==> src/rtl/benes_route_scheduler_pkg.sv <==
// ---------------------------------------------------------------------------
// benes_route_scheduler_pkg
//
// Shared constants and types for the Benes route scheduler and its tag pipe.
// Contents:
//   - interconnect geometry (ports, switches per stage, stage count)
//   - network latency from launch-visible to data at interconnect outputs
//   - configuration table depth/address width and request tag width
//   - select-matrix, tag and config-id types, scheduler state enum
// ---------------------------------------------------------------------------
package benes_route_scheduler_pkg;

    localparam int PORT_NUM    = 32;
    localparam int SWITCH_NUM  = PORT_NUM / 2;
    localparam int STAGE_NUM   = 2 * $clog2(PORT_NUM) - 1;
    localparam int NET_LATENCY = STAGE_NUM + 2;
    localparam int CFG_DEPTH   = 8;
    localparam int CFG_AW      = $clog2(CFG_DEPTH);
    localparam int TAG_W       = 8;

    // Wide enough to hold NET_LATENCY-1, the largest in-flight count loaded.
    localparam int CNT_W       = $clog2(NET_LATENCY);

    typedef logic [0:STAGE_NUM-1][0:SWITCH_NUM-1] sel_mat_t;
    typedef logic [TAG_W-1:0]                     route_tag_t;
    typedef logic [CFG_AW-1:0]                    cfg_id_t;

    typedef enum logic [1:0] {
        IDLE   = 2'd0,
        ACTIVE = 2'd1,
        DRAIN  = 2'd2
    } route_state_e;

endpackage

==> src/rtl/benes_route_scheduler_tag_pipe.sv <==
// ---------------------------------------------------------------------------
// route_tag_pipe
//
// Fixed-depth delay line for {valid, tag} pairs. A valid presented in cycle
// L appears on valid_o/tag_o in cycle L+DEPTH for exactly one cycle.
// Ports:
//   clk_i        clock
//   rst_ni       asynchronous active-low reset, clears every stage
//   valid_i      launch strobe entering the pipe
//   tag_i        tag accompanying the launch
//   valid_o      strobe leaving the last stage
//   tag_o        tag leaving the last stage
//   any_valid_o  at least one stage holds a valid entry
// ---------------------------------------------------------------------------
module route_tag_pipe #(
    parameter int DEPTH = 11,
    parameter int TAG_W = 8
) (
    input  logic             clk_i,
    input  logic             rst_ni,
    input  logic             valid_i,
    input  logic [TAG_W-1:0] tag_i,
    output logic             valid_o,
    output logic [TAG_W-1:0] tag_o,
    output logic             any_valid_o
);

    logic [DEPTH-1:0]            valid_q;
    logic [DEPTH-1:0][TAG_W-1:0] tag_q;

    // Shift every stage by one each cycle; a reset drops anything in flight
    // so no arrival is ever reported for a transfer launched before reset.
    always_ff @(posedge clk_i or negedge rst_ni) begin
        if (!rst_ni) begin
            valid_q <= '0;
            tag_q   <= '0;
        end else begin
            valid_q <= {valid_q[DEPTH-2:0], valid_i};
            tag_q   <= {tag_q[DEPTH-2:0], tag_i};
        end
    end

    assign valid_o     = valid_q[DEPTH-1];
    assign tag_o       = tag_q[DEPTH-1];
    assign any_valid_o = |valid_q;

endmodule

==> src/rtl/benes_route_scheduler.sv <==
// ---------------------------------------------------------------------------
// benes_route_scheduler
//
// Sequences the dual Benes interconnect between slot RAMs and compute
// modules. Holds a table of precomputed select-matrix pairs, accepts routing
// requests on valid/ready, drives both select matrices with a launch strobe,
// holds the selects steady until in-flight data has drained, and reports
// each transfer's arrival at the interconnect outputs with its tag.
// Ports:
//   CLK, RST_N               clock, asynchronous active-low reset
//   I_CFG_WE/ADDR            table write strobe and entry address
//   I_CFG_MODULE_SEL/SLOT_SEL matrices stored into the addressed entry
//   I_REQ_VALID/O_REQ_READY  request handshake
//   I_REQ_CFG_ID/I_REQ_TAG   table entry to route with, opaque tag
//   O_MODULE_SELECT          RAM->module network selects
//   O_SLOT_SELECT            module->RAM network selects
//   O_LAUNCH/O_LAUNCH_TAG    sources drive data this cycle, with its tag
//   O_DATA_VALID/O_DATA_TAG  a launched transfer reached the outputs
//   O_BUSY                   configuration active or data in flight
// ---------------------------------------------------------------------------
module benes_route_scheduler
    import benes_route_scheduler_pkg::*;
(
    input  logic                                   CLK,
    input  logic                                   RST_N,
    input  logic                                   I_CFG_WE,
    input  logic [CFG_AW-1:0]                      I_CFG_ADDR,
    input  logic [0:STAGE_NUM-1][0:SWITCH_NUM-1]   I_CFG_MODULE_SEL,
    input  logic [0:STAGE_NUM-1][0:SWITCH_NUM-1]   I_CFG_SLOT_SEL,
    input  logic                                   I_REQ_VALID,
    output logic                                   O_REQ_READY,
    input  logic [CFG_AW-1:0]                      I_REQ_CFG_ID,
    input  logic [TAG_W-1:0]                       I_REQ_TAG,
    output logic [0:STAGE_NUM-1][0:SWITCH_NUM-1]   O_MODULE_SELECT,
    output logic [0:STAGE_NUM-1][0:SWITCH_NUM-1]   O_SLOT_SELECT,
    output logic                                   O_LAUNCH,
    output logic [TAG_W-1:0]                       O_LAUNCH_TAG,
    output logic                                   O_DATA_VALID,
    output logic [TAG_W-1:0]                       O_DATA_TAG,
    output logic                                   O_BUSY
);

    sel_mat_t     cfg_mod_q  [CFG_DEPTH];
    sel_mat_t     cfg_slot_q [CFG_DEPTH];

    route_state_e state_q, state_d;
    cfg_id_t      active_id_q;
    logic         dirty_q;
    logic [CNT_W-1:0] inflight_q, inflight_d;
    sel_mat_t     mod_sel_q, slot_sel_q;
    logic         launch_q;
    route_tag_t   launch_tag_q;

    logic         collision;
    logic         req_ready;
    logic         accept;
    logic         drained;
    logic         pipe_any_valid;

    // Configuration table. A write always takes effect at the edge; a
    // request for the same entry in that cycle is held off by the ready
    // logic so it later picks up the freshly written matrices.
    always_ff @(posedge CLK or negedge RST_N) begin
        if (!RST_N) begin
            for (int i = 0; i < CFG_DEPTH; i++) begin
                cfg_mod_q[i]  <= '0;
                cfg_slot_q[i] <= '0;
            end
        end else if (I_CFG_WE) begin
            cfg_mod_q[I_CFG_ADDR]  <= I_CFG_MODULE_SEL;
            cfg_slot_q[I_CFG_ADDR] <= I_CFG_SLOT_SEL;
        end
    end

    // Ready and next-state decisions. Within ACTIVE only repeats of the
    // unchanged active entry may launch back-to-back, since their selects
    // are identical; anything else must wait in DRAIN until the last launch
    // is one cycle from arriving, so the new selects appear exactly when
    // that data leaves the network.
    always_comb begin
        collision = I_CFG_WE && (I_CFG_ADDR == I_REQ_CFG_ID);
        drained   = (inflight_q == '0);

        req_ready = 1'b0;
        case (state_q)
            IDLE:    req_ready = 1'b1;
            ACTIVE:  req_ready = (I_REQ_CFG_ID == active_id_q) && !dirty_q;
            DRAIN:   req_ready = drained;
            default: req_ready = 1'b0;
        endcase
        if (collision) begin
            req_ready = 1'b0;
        end

        accept = I_REQ_VALID && req_ready;

        state_d = state_q;
        case (state_q)
            IDLE: begin
                if (accept) state_d = ACTIVE;
            end
            ACTIVE: begin
                if (accept) begin
                    state_d = ACTIVE;
                end else if (I_REQ_VALID &&
                             ((I_REQ_CFG_ID != active_id_q) || dirty_q)) begin
                    state_d = DRAIN;
                end else if (!I_REQ_VALID && drained) begin
                    state_d = IDLE;
                end
            end
            DRAIN: begin
                if (accept) begin
                    state_d = ACTIVE;
                end else if (!I_REQ_VALID && drained) begin
                    state_d = IDLE;
                end
            end
            default: state_d = IDLE;
        endcase

        if (accept) begin
            inflight_d = CNT_W'(NET_LATENCY - 1);
        end else if (drained) begin
            inflight_d = '0;
        end else begin
            inflight_d = inflight_q - 1'b1;
        end
    end

    // Scheduler state and registered outputs. The selects only reload on an
    // accept, so they stay frozen while earlier launches are in flight. A
    // rewrite of the active entry marks it dirty, forcing the next request
    // for it through a drain as if it were a different configuration.
    always_ff @(posedge CLK or negedge RST_N) begin
        if (!RST_N) begin
            state_q      <= IDLE;
            active_id_q  <= '0;
            dirty_q      <= 1'b0;
            inflight_q   <= '0;
            mod_sel_q    <= '0;
            slot_sel_q   <= '0;
            launch_q     <= 1'b0;
            launch_tag_q <= '0;
        end else begin
            state_q    <= state_d;
            inflight_q <= inflight_d;
            launch_q   <= accept;
            if (accept) begin
                mod_sel_q    <= cfg_mod_q[I_REQ_CFG_ID];
                slot_sel_q   <= cfg_slot_q[I_REQ_CFG_ID];
                launch_tag_q <= I_REQ_TAG;
                active_id_q  <= I_REQ_CFG_ID;
                dirty_q      <= 1'b0;
            end else if (state_d == IDLE) begin
                dirty_q <= 1'b0;
            end else if ((state_q == ACTIVE) && I_CFG_WE &&
                         (I_CFG_ADDR == active_id_q)) begin
                dirty_q <= 1'b1;
            end
        end
    end

    // Launch-to-arrival tracking: the registered launch enters the delay
    // line so its tag pops out NET_LATENCY cycles after it was visible.
    route_tag_pipe #(
        .DEPTH (NET_LATENCY),
        .TAG_W (TAG_W)
    ) u_tag_pipe (
        .clk_i       (CLK),
        .rst_ni      (RST_N),
        .valid_i     (launch_q),
        .tag_i       (launch_tag_q),
        .valid_o     (O_DATA_VALID),
        .tag_o       (O_DATA_TAG),
        .any_valid_o (pipe_any_valid)
    );

    assign O_REQ_READY     = req_ready;
    assign O_MODULE_SELECT = mod_sel_q;
    assign O_SLOT_SELECT   = slot_sel_q;
    assign O_LAUNCH        = launch_q;
    assign O_LAUNCH_TAG    = launch_tag_q;
    assign O_BUSY          = (state_q != IDLE) || pipe_any_valid;

endmodule
==> config.mk <==
export PLATFORM = ihp-sg13g2
export DESIGN_NAME = benes_route_scheduler
export DESIGN_NICKNAME = d
export VERILOG_FILES = /design/src/rtl/benes_route_scheduler_pkg.sv /design/src/rtl/benes_route_scheduler_tag_pipe.sv /design/src/rtl/benes_route_scheduler.sv
export SDC_FILE = /design/constraint.sdc
export NUM_CORES = 2
export LEC_CHECK = 0
export ABC_AREA = 1
export BUFFER_PORTS_ARGS = -buffer_cell sg13g2_buf_2
export CAP_MARGIN = 25
export CORE_UTILIZATION = 40
export CTS_CLUSTER_SIZE = 7
export DETAILED_ROUTE_END_ITERATION = 16
export GPL_TIMING_DRIVEN = 0
export PLACE_DENSITY_LB_ADDON = 0.15
export SYNTH_ARGS = -nofsm -noshare
export SYNTH_HDL_FRONTEND = slang
export SYNTH_HIERARCHICAL = 1
export SYNTH_SLANG_ARGS = --single-unit
==> constraint.sdc <==
create_clock -name CLK -period 1.9 [get_ports CLK]
set_input_delay 0.285 -clock CLK [delete_from_list [all_inputs] [get_ports CLK]]
set_output_delay 0.285 -clock CLK [all_outputs]
set_load 0.05 [all_outputs]
==> ihp-sg13g2_excerpts/config.mk <==
# Some lines of ihp-sg13g2/config.mk
# The design's config.mk overrides what is set with ?=.
export DONT_USE_CELLS += \
sg13g2_lgcp_1 \
sg13g2_sighold \
sg13g2_slgcp_1 \
sg13g2_dfrbp_2
export IO_PLACER_V ?= Metal2
export IO_PLACER_H ?= Metal3
export CORE_MARGIN ?= 17.5
export PLACE_DENSITY ?= 0.65
export MIN_ROUTING_LAYER    ?= Metal2
export MAX_ROUTING_LAYER    ?= Metal5
==> ihp-sg13g2_excerpts/tech.lef <==
# Some lines of ihp-sg13g2/lef/sg13g2_tech.lef
LAYER Metal1
  TYPE ROUTING ;
  DIRECTION HORIZONTAL ;
  PITCH 0.42 ;
  WIDTH 0.16 ;
END Metal1
LAYER Metal2
  TYPE ROUTING ;
  DIRECTION VERTICAL ;
  PITCH 0.48 ;
  WIDTH 0.20 ;
END Metal2
LAYER Metal3
  TYPE ROUTING ;
  DIRECTION HORIZONTAL ;
  PITCH 0.42 ;
  WIDTH 0.20 ;
END Metal3
LAYER Metal4
  TYPE ROUTING ;
  DIRECTION VERTICAL ;
  PITCH 0.48 ;
  WIDTH 0.20 ;
END Metal4
LAYER Metal5
  TYPE ROUTING ;
  DIRECTION HORIZONTAL ;
  PITCH 0.42 ;
  WIDTH 0.20 ;
END Metal5
# Some lines of ihp-sg13g2/lef/sg13g2_stdcell.lef
SITE CoreSite
  CLASS CORE ;
  SIZE 0.48 BY 3.78 ;
END CoreSite
==> ihp-sg13g2_excerpts/setRC.tcl <==
# Some lines of ihp-sg13g2/setRC.tcl
# kohm/um and pF/um, for estimates until the routed wires are extracted.
set_layer_rc -layer Metal2 -resistance 2.53519E-03 -capacitance 1.69121E-04
set_layer_rc -layer Metal3 -resistance 1.54329E-03 -capacitance 1.82832E-04
set_layer_rc -layer Metal4 -resistance 6.31424E-04 -capacitance 1.66454E-04
set_layer_rc -layer Metal5 -resistance 6.84051E-04 -capacitance 8.57431E-05
set_wire_rc -signal -resistance 2.07259E-03 -capacitance 1.73072E-04
set_wire_rc -clock -resistance 2.48603E-03 -capacitance 1.44812E-04
==> ihp-sg13g2_excerpts/cells.lib <==
/* An excerpt, not the whole library; the values are those that the flow read. Cells: for some kinds
   of gate, the type with the most total area after synthesis. It also covers part of the worst
   setup path after layout. Some of that path's arcs have their delay table, with only the index
   points near the path's slews and loads. The other tables are samples, cut to their first index
   points. Other cells, attributes and tables are omitted. */
/* ihp-sg13g2/lib/sg13g2_stdcell_typ_1p20V_25C.lib */
library (sg13g2_stdcell_typ_1p20V_25C) {
  delay_model : table_lookup;
  capacitive_load_unit (1,pf);
  leakage_power_unit : "1pW";
  time_unit : "1ns";
  voltage_unit : "1V";
  nom_temperature : 25;
  nom_voltage : 1.2;
  operating_conditions (sg13g2_stdcell_typ_1p20V_25C) {
    process : 1;
    temperature : 25;
    voltage : 1.2;
  }
  power_lut_template (POWER_7x7ds1) {
    variable_1 : input_transition_time;
    variable_2 : total_output_net_capacitance;
  }
  lu_table_template (TIMING_DELAY_7x7ds1) {
    variable_1 : input_net_transition;
    variable_2 : total_output_net_capacitance;
  }
  power_lut_template (passive_POWER_7x1ds1) {
    variable_1 : input_transition_time;
  }
  cell (sg13g2_a21oi_1) {
    area : 9.072;
    cell_leakage_power : 114.477;
    pin (Y) {
      direction : "output";
      function : "!((A1*A2)+B1)";
    }
    pin (A1) {
      direction : "input";
      capacitance : 0.00301392;
    }
    pin (A2) {
      direction : "input";
      capacitance : 0.00304949;
    }
    pin (B1) {
      direction : "input";
      capacitance : 0.00287829;
    }
  }
  cell (sg13g2_buf_8) {
    area : 23.5872;
    pin (X) {
      direction : "output";
      function : "A";
      timing () {
        related_pin : "A";
        timing_sense : positive_unate;
        timing_type : combinational;
        cell_fall (TIMING_DELAY_7x7ds1) {
          index_1 ("0.3294, 0.6408, 1.263");
          index_2 ("0.001, 0.1872, 0.312");
          values ( \
            "0.160674, 0.234479, 0.270332", \
            "0.209615, 0.292884, 0.329405", \
            "0.270826, 0.368124, 0.405768" \
          );
        }
      }
    }
    pin (A) {
      direction : "input";
      capacitance : 0.00856578;
    }
  }
  cell (sg13g2_dfrbpq_1) {
    area : 48.9888;
    cell_leakage_power : 510.516;
    pin (Q) {
      direction : "output";
      function : "IQ";
      timing () {
        related_pin : "CLK";
        timing_sense : non_unate;
        timing_type : rising_edge;
        cell_fall (TIMING_DELAY_7x7ds1) {
          index_1 ("0.0186, 0.0966");
          index_2 ("0.001, 0.0234");
          values ( \
            "0.154285, 0.209118", \
            "0.191894, 0.246853" \
          );
        }
      }
    }
    pin (CLK) {
      direction : "input";
      capacitance : 0.00276968;
      internal_power () {
        rise_power (passive_POWER_7x1ds1) {
          index_1 ("0.0186, 0.0966, 0.174");
          values ( \
            "0.0110468, 0.0106605, 0.0106869" \
          );
        }
      }
    }
    pin (D) {
      direction : "input";
      capacitance : 0.00141962;
    }
    pin (RESET_B) {
      direction : "input";
      capacitance : 0.00508666;
    }
    ff (IQ,IQN) {
      clear : "RESET_B'";
      clocked_on : "CLK";
      next_state : "D";
    }
  }
  cell (sg13g2_inv_1) {
    area : 5.4432;
    cell_leakage_power : 63.0032;
    pin (Y) {
      direction : "output";
      function : "!(A)";
    }
    pin (A) {
      direction : "input";
      capacitance : 0.00286745;
    }
  }
  cell (sg13g2_nand2_1) {
    area : 7.2576;
    cell_leakage_power : 81.2456;
    pin (Y) {
      direction : "output";
      function : "!(A*B)";
    }
    pin (A) {
      direction : "input";
      capacitance : 0.00288593;
    }
    pin (B) {
      direction : "input";
      capacitance : 0.00297812;
    }
  }
  cell (sg13g2_nand2_2) {
    area : 10.8864;
    pin (Y) {
      direction : "output";
      function : "!(A*B)";
      timing () {
        related_pin : "A";
        timing_sense : negative_unate;
        timing_type : combinational;
        cell_fall (TIMING_DELAY_7x7ds1) {
          index_1 ("0.0186, 0.0966, 0.174");
          index_2 ("0.001, 0.0468, 0.078, 0.1296");
          values ( \
            "0.027759, 0.128487, 0.194985, 0.3049", \
            "0.0486642, 0.169885, 0.237191, 0.347275", \
            "0.0604594, 0.205843, 0.277278, 0.388975" \
          );
        }
      }
    }
    pin (A) {
      direction : "input";
      capacitance : 0.00559162;
    }
    pin (B) {
      direction : "input";
      capacitance : 0.00571313;
    }
  }
  cell (sg13g2_nand3b_1) {
    area : 12.7008;
    pin (Y) {
      direction : "output";
      function : "!(!A_N*B*C)";
      timing () {
        related_pin : "A_N";
        timing_sense : positive_unate;
        timing_type : combinational;
        cell_fall (TIMING_DELAY_7x7ds1) {
          index_1 ("0.0966, 0.174, 0.3294");
          index_2 ("0.0648, 0.108, 0.18");
          values ( \
            "0.493611, 0.751407, 1.18122", \
            "0.513288, 0.772956, 1.2013", \
            "0.541097, 0.799201, 1.22905" \
          );
        }
      }
    }
    pin (A_N) {
      direction : "input";
      capacitance : 0.00222256;
    }
    pin (B) {
      direction : "input";
      capacitance : 0.00297309;
    }
    pin (C) {
      direction : "input";
      capacitance : 0.00298984;
    }
  }
  cell (sg13g2_nor2_2) {
    area : 10.8864;
    pin (Y) {
      direction : "output";
      function : "!(A+B)";
      timing () {
        related_pin : "A";
        timing_sense : negative_unate;
        timing_type : combinational;
        cell_rise (TIMING_DELAY_7x7ds1) {
          index_1 ("0.0186, 0.0966");
          index_2 ("0.001, 0.0234, 0.039");
          values ( \
            "0.0393946, 0.106203, 0.15156", \
            "0.0627281, 0.136898, 0.183051" \
          );
        }
      }
    }
    pin (A) {
      direction : "input";
      capacitance : 0.00580332;
    }
    pin (B) {
      direction : "input";
      capacitance : 0.00560432;
    }
  }
  cell (sg13g2_o21ai_1) {
    area : 9.072;
    cell_leakage_power : 126.64;
    pin (Y) {
      direction : "output";
      function : "!((A1+A2)*B1)";
      internal_power () {
        related_pin : "B1";
        rise_power (POWER_7x7ds1) {
          index_1 ("0.0186, 0.0966, 0.174");
          index_2 ("0.001, 0.0234, 0.039");
          values ( \
            "0.00172614, 0.00224959, 0.00224182", \
            "0.00156982, 0.00200902, 0.00204874", \
            "0.00172095, 0.00186158, 0.00200056" \
          );
        }
      }
    }
    pin (A1) {
      direction : "input";
      capacitance : 0.00337155;
    }
    pin (A2) {
      direction : "input";
      capacitance : 0.0033406;
    }
    pin (B1) {
      direction : "input";
      capacitance : 0.00320963;
    }
  }
}
Yosys cells after proc, flatten, opt, wreduce, memory -nomap -nowiden
Index checks and enable logic that the tools add are counted.
{"block": "totals", "inputBits": 306, "ramBits": 0, "rom_bits": 0, "output_inout_bits": 308, "ff_bits": 2710, "latchBits": 0, "n_memories": 0}
{"block": "classes", "n_div": 0, "n_lt_le_gt_ge": 3, "shifts": 0, "n_bitwise": 2, "mul": 0, "reduce_logical": 18, "eq_ne": 6, "n_addsub": 1, "n_mux": 23}
{"op": "bitwise mux 1152 bit", "count": 2}
{"op": "binary-select mux 144 bit (select 3 bit)", "count": 2}
{"op": "two-way mux 144 bit", "count": 5}
{"op": "demux 144 bit (select 3 bit)", "count": 1}
{"op": "OR reduction 11 bit", "count": 1}
{"op": "two-way mux 2 bit", "count": 5}
{"op": "equality test 3 bit", "count": 3}
{"op": ">= comparator 4 bit (second input constant)", "count": 2}
{"op": "logical AND 1 bit", "count": 8}
{"op": "two-way mux 4 bit", "count": 2}
{"op": "inverter 3 -> 4 bit", "count": 2}
{"op": "one-hot mux 2 bit (3 select lines)", "count": 1}
{"op": "logical NOT 2 bit", "count": 2}
{"op": "logical NOT 4 bit", "count": 1}
{"op": "< comparator 4 x 1 -> 1 bit (second input constant)", "count": 1}
{"op": "two-way mux 1 bit", "count": 4}
{"op": "subtractor 4 x 1 -> 4 bit (second input constant)", "count": 1}
{"op": "inequality test 3 bit", "count": 1}
{"op": "one-hot mux 1 bit (3 select lines)", "count": 1}
{"op": "nonzero test 3 bit", "count": 1}
{"op": "equality test 2 x 1 -> 1 bit (second input constant)", "count": 1}
{"op": "equality test 2 bit (second input constant)", "count": 1}
{"op": "logical NOT 1 bit", "count": 2}
{"op": "logical OR 1 bit", "count": 2}
{"op": "nonzero test 2 bit", "count": 1}

Longest topological paths before layout
{"block": "depth", "ltp_word": 10, "mapped_depth": 14}

By module
Netlist, hierarchy kept.
{"mod": "benes_route_scheduler", "seq_area_each_um2": 127909.8, "area_each_um2": 217742.8, "instances": 1, "cells_per_inst": 13242}
{"mod": "route_tag_pipe", "seq_area_each_um2": 4849.9, "area_each_um2": 4998.7, "instances": 1, "cells_per_inst": 118}

Worst setup path after synthesis
No wires, ideal clock.
{"block": "synth_path", "path_type": "input to register", "start": "in I_REQ_CFG_ID[0]", "end": "reg mod_sel_q (netlist bit O_MODULE_SELECT[108])", "path_slack_ns": 0.314, "setup_time_ns": 0.121, "arrival_ns": 1.465, "required_time_ns": 1.779, "stages": 12, "path_buffers": 4, "cell_sequence": "buf_8 xnor2_1 nand2_1 nor2_2 nor2_1 nor2_1 nand2_2 buf_8 buf_16 buf_8 nand2_1 o21ai_1"}
{"block": "synth_via", "elab_chain_len": 5, "elab_cells_between_ends": 11, "classes_between": "eq/ne (2); mux (5); bitwise (1); reduce/logical (3)"}
{"element": "from (decl)", "line": "benes_route_scheduler.sv:32", "source": "input logic [CFG_AW-1:0] I_REQ_CFG_ID,"}
{"element": "equality test 3 bit", "line": "benes_route_scheduler.sv:87", "source": "ACTIVE: req_ready = (I_REQ_CFG_ID == active_id_q) && !dirty_q;"}
{"element": "logical AND 1 bit", "line": "benes_route_scheduler.sv:87"}
{"element": "one-hot mux 1 bit (3 select lines)", "line": "benes_route_scheduler.sv:85", "source": "case (state_q)"}
{"element": "two-way mux 1 bit *", "line": "benes_route_scheduler.sv:91", "source": "if (collision) begin"}
{"element": "net O_REQ_READY", "line": "benes_route_scheduler.sv:31", "source": "output logic O_REQ_READY,"}
{"element": "logical AND 1 bit *", "line": "benes_route_scheduler.sv:95", "source": "accept = I_REQ_VALID && req_ready;"}
{"element": "to (signal assigned)", "line": "benes_route_scheduler.sv:150", "source": "mod_sel_q <= cfg_mod_q[I_REQ_CFG_ID];"}
{"element": "to (decl)", "line": "benes_route_scheduler.sv:50", "source": "sel_mat_t mod_sel_q, slot_sel_q;"}
Mark *: on every way through the listed nets, which the timed path passes. The rest lies on a longest branch. The select of a mux whose other input is x is not followed.
A chain may end at the register's enable or synchronous reset.

Final worst setup path
{"block": "layout_path", "start": "reg u_tag_pipe.valid_q[3]", "end": "out O_BUSY"}
{"block": "layout_via", "elab_chain_len": 2}
{"element": "from (decl)", "line": "benes_route_scheduler_tag_pipe.sv:28", "source": "logic [DEPTH-1:0] valid_q;"}
{"element": "from (signal assigned)", "line": "benes_route_scheduler_tag_pipe.sv:38", "source": "valid_q <= {valid_q[DEPTH-2:0], valid_i};"}
{"element": "OR reduction 11 bit", "line": "benes_route_scheduler_tag_pipe.sv:45", "source": "assign any_valid_o = |valid_q;"}
{"element": "net pipe_any_valid", "line": "benes_route_scheduler.sv:58", "source": "logic pipe_any_valid;"}
{"element": "logical OR 1 bit", "line": "benes_route_scheduler.sv:184", "source": "assign O_BUSY = (state_q != IDLE) || pipe_any_valid;"}
{"element": "to (decl)", "line": "benes_route_scheduler.sv:40", "source": "output logic O_BUSY"}
The timed path passes the listed nets, and every way through them passes these cells.

Use of the excerpt's cells after synthesis
{"lib_cell": "dfrbpq_1", "count": 2710, "area_um2": 132759.6}
{"lib_cell": "o21ai_1", "count": 3094, "area_um2": 28068.8}
{"lib_cell": "nand2_1", "count": 2562, "area_um2": 18594.0}
{"lib_cell": "a21oi_1", "count": 1760, "area_um2": 15966.7}
{"lib_cell": "inv_1", "count": 1276, "area_um2": 6945.5}
{"lib_cell": "buf_8", "count": 46, "area_um2": 1085.0}
{"lib_cell": "nor2_2", "count": 5, "area_um2": 54.4}
{"lib_cell": "nand3b_1", "count": 1, "area_um2": 12.7}
{"lib_cell": "nand2_2", "count": 1, "area_um2": 10.9}
{"lib_cell": "other types (19)", "count": 1905, "area_um2": 19243.8}
{"lib_cell": "total", "count": 13360, "area_um2": 222741.5}

Slew, load and delay along the final worst setup path
With extracted wires. A load is pins plus wire; the timer also models wire resistance, so a delay can differ from the table's value at that load.
{"block": "layout_launch", "path_type": "register to output", "launch_clk_at_ns": 0.5138}
{"lib_cell": "dfrbpq_1", "arc": "CLK to Q", "edges": "rise to fall", "input_wire_delay_ns": 0.0000, "input_slew_ns": 0.0230, "load_cap_pF": 0.0090, "cell_delay_ns": 0.1759, "t_out_ns": 0.6897}
{"lib_cell": "nor2_2", "arc": "A to Y", "edges": "fall to rise", "input_wire_delay_ns": 0.0001, "input_slew_ns": 0.0364, "load_cap_pF": 0.0073, "cell_delay_ns": 0.0640, "t_out_ns": 0.7538}
{"lib_cell": "nand2_2", "arc": "A to Y", "edges": "rise to fall", "input_wire_delay_ns": 0.0001, "input_slew_ns": 0.0493, "load_cap_pF": 0.0077, "cell_delay_ns": 0.0519, "t_out_ns": 0.8058}
{"lib_cell": "nor2_2", "arc": "A to Y", "edges": "fall to rise", "input_wire_delay_ns": 0.0001, "input_slew_ns": 0.0394, "load_cap_pF": 0.0086, "cell_delay_ns": 0.0689, "t_out_ns": 0.8748}
{"lib_cell": "nand2_2", "arc": "A to Y", "edges": "rise to fall", "input_wire_delay_ns": 0.0001, "input_slew_ns": 0.0540, "load_cap_pF": 0.0964, "cell_delay_ns": 0.2457, "t_out_ns": 1.1206}
{"lib_cell": "nand3b_1", "arc": "A_N to Y", "edges": "fall to fall", "input_wire_delay_ns": 0.0137, "input_slew_ns": 0.2912, "load_cap_pF": 0.0734, "cell_delay_ns": 0.5806, "t_out_ns": 1.7148}
{"lib_cell": "buf_8", "arc": "A to X", "edges": "fall to fall", "input_wire_delay_ns": 0.0094, "input_slew_ns": 0.6161, "load_cap_pF": 0.0540, "cell_delay_ns": 0.2289, "t_out_ns": 1.9532}
{"block": "layout_capture", "arrival_ns": 1.9541, "required_time_ns": 1.6150, "path_slack_ns": -0.3391}

==> flow_summary.ini <==
[placed_design]
place.gp.congestion = 0.498
dp_hpwl_um = 670000
dpl_cell_area_um2 = 239000
io_buffer_count = 606
place_ws_ns = -1.01

[hold_path]
worstHoldPathType = in -> reg
hp-start = I_CFG_SLOT_SEL[32]
hold_end = cfg_slot_q[32]
whs_path_depth = 3

[synth]
synth_top_area_share = 0.596
synth.net_count = 13700
synth_xor_xnor_area_share = 0.000521
yosys-top-cells-count = o21ai_1, dfrbpq_1, nand2_1
yosysTopAreaCell = dfrbpq_1
yosys_warnings = 4
ys_seq_area_frac = 0.596
synthMuxAreaShare = 0.00904
synth-compound-area-share = 0.209
synth_simple_gate_area_frac = 0.103
synth_seq_cells = 2710
synthFlopType = dfrbpq_1
netlist_area_um2 = 223000
synth.distinct_cells = 28
synth_comb_area_leader = compound AO/OA/AOI/OAI gates
syn_area_per_cell_um2 = 16.7
synthCells = 13400
synth.most_common_cell = o21ai_1
synth_area_leaders = dfrbpq_1, o21ai_1, nand2_1

[sta]
worstMarginPinSlew_ns = 0.814
finalSetupViolations = 36
fin_crit_sh = 1.18
period_needed_ns = 2.24
maxSlewHeadroom = 0.675
hold_viol = 0
finClkSkew_ns = 0.0196
fin_ws_ns = -0.339
fmax_mhz = 447
maxSlewViolCount = 0
rsz0062_at_grt = yes
drv_fanout = 10

[finish]
drive_above_1_share = 0.129
regArea_um2 = 133000
syn_to_final_growth_pct = 19.8
nFillCells = 32200
layout.nets = 16400
multi_input_area_um2 = 71800
utilization = 0.480
fin_area_um2 = 267000

[global_routing]
grt_pass1_wl_um = 1120000
gr-total-overflow = 0
grt_usage = 0.172
grt_max_degree = 17
antenna_found_initial = 35
grt_pass1_vias = 111000

[critical_path]
cp-start-kind = flip-flop
cp_max_fo = 2
r2r_setup_slack_ns = 0.13
end_kind = output pin
timing.rr.end = O_MODULE_SELECT[69]
criticalPathCategory = reg -> out
reg2reg_from = inflight_q[1]
cp_data_arrival_time_ns = 1.95
r2r_cells = 11
required_ns = 1.62

[die]
die-area_um2 = 610000
fp-row-count = 197
initial_utilization = 0.401
core-area_um2 = 555000
tapCellCount = 0
die_w_um = 781
die_y_um = 781
ios = 614

[route]
dr.pass1.iters = 5
drtAntennaViolNets = 0
drt_iter0_markers = 10500
wl_per_cell_um = 52.5
via_per_inst = 7.11
drc_errors = 0
drt_wl_total_um = 851000
via_count = 115000

[power]
p_leak_nw = 19800
p_total_mw = 187
vdd_drop_max_mv = 31.6
powerDensity_nw_per_um2 = 701

[clock_tree]
clock_sinks = 2710
cts-buffers-inserted = 457
clockBufferDepth = 4
clk_latency_ns = 0.53
h-tree-depth = 6
cts_tree = built
cts_root_buf = buf_16
clk_pin_slew_ns = 0.02

[outcome]
status = complete, but fails checks
violations = max-fanout violations, negative setup slack

[flow_run]
maxCapViolations = 0
[through the flow]
step	cells	setup TNS (ns)	hold slack, ns
finish	16200	-2.59	0.148
global route	16200	-0.680	0.0000887
CTS	16200	-0.558	0.000617
detailed placement	15400	-1614.86	0.184
global placement	14000	-	0.184
floorplan	13400	0	0.184
[logic make-up after synthesis]
family,after synthesis
AOI/OAI and AO/OA,5087
and+or+nand+nor,3090
DFF,2710
buffers and inverters,2354
muxes,111
xor gates and xnor gates,8
[registers in the layout, indices dropped and copies added, names as in the netlist, 4 cells and up]
signal and flops:
cfg_mod_q 1152, cfg_slot_q 1152, O_LAUNCH_TAG 8, u_tag_pipe/tag_q 80
O_MODULE_SELECT 144, inflight_q 4, O_SLOT_SELECT 144, u_tag_pipe/tag_o 8
u_tag_pipe/valid_q 11
[layout by cell type (no fill, tap or decap), drive strengths merged, types with 15 or more instances in the layout]
cell and count:
a22oi 233, a21oi 1760, inv 1279, and3 90, mux2 111, nor2b 17
nand2 2563, nand3 15, dlygate4sd3 258, dfrbpq 2710, o21ai 3094, nor2 398
buf 3635, antennanp 32
[repair_timing]
action | CTS | global route
resized for setup | 40 | 19
endpoints found under the hold margin | 1695 | 40
pin swaps | 9 | 8
setup buffers | 2 | 5
hold buffers | 244 | 14
setup endpoints to repair | 786 | 120
[layer usage]
layer   up-vias  routed length (um)  GRT usage
Metal5        -               11200    0.00655
Metal4      408               69500     0.0223
Metal1    52100                   -          -
Metal2    56900              360000      0.361
Metal3     5803              410000      0.302
[power breakdown]
part / switching (mW) / internal [mW]
Clock: 19.8 / 39.4
Combinational: 19.7 / 9.41
Sequential: 4.42 / 94.4
[final cells by class]
cell class	instances	share of cell area
inverter	1277	0.0261
timing repair buffer	2300	0.0764
sequential	2710	0.498
clock inverter	2	0.0000680
buffer	1076	0.0424
clock buffer	517	0.0879
multi-input combinational	8296	0.269
antenna	32	0.000653
[how the worst max path moves through the flow]
| stage | startpoint | endpoint | slack (ns) | cells past startpoint |
|---|---|---|---|---|
| after floorplan | I_REQ_CFG_ID[0] | O_MODULE_SELECT[108] | 0.31 | 12 |
| after global placement | RST_N | O_SLOT_SELECT[39] | -34.76 | 1 |
| after detailed placement | RST_N | cfg_slot_q[250] | -1.01 | 8 |
| after CTS | u_tag_pipe/valid_q[8] | O_BUSY | -0.55 | 6 |
| after global routing | u_tag_pipe/valid_q[3] | O_BUSY | -0.67 | 6 |
| final | u_tag_pipe/valid_q[3] | O_BUSY | -0.34 | 6 |
[critical path: stages, from the launching register on]
cell and delay, ns:
dfrbpq_1 0.18, nor2_2 0.06, nand2_2 0.05, nor2_2 0.07, nand2_2 0.25, nand3b_1 0.58
buf_8 0.23
(Power assumes the default switching activity.)
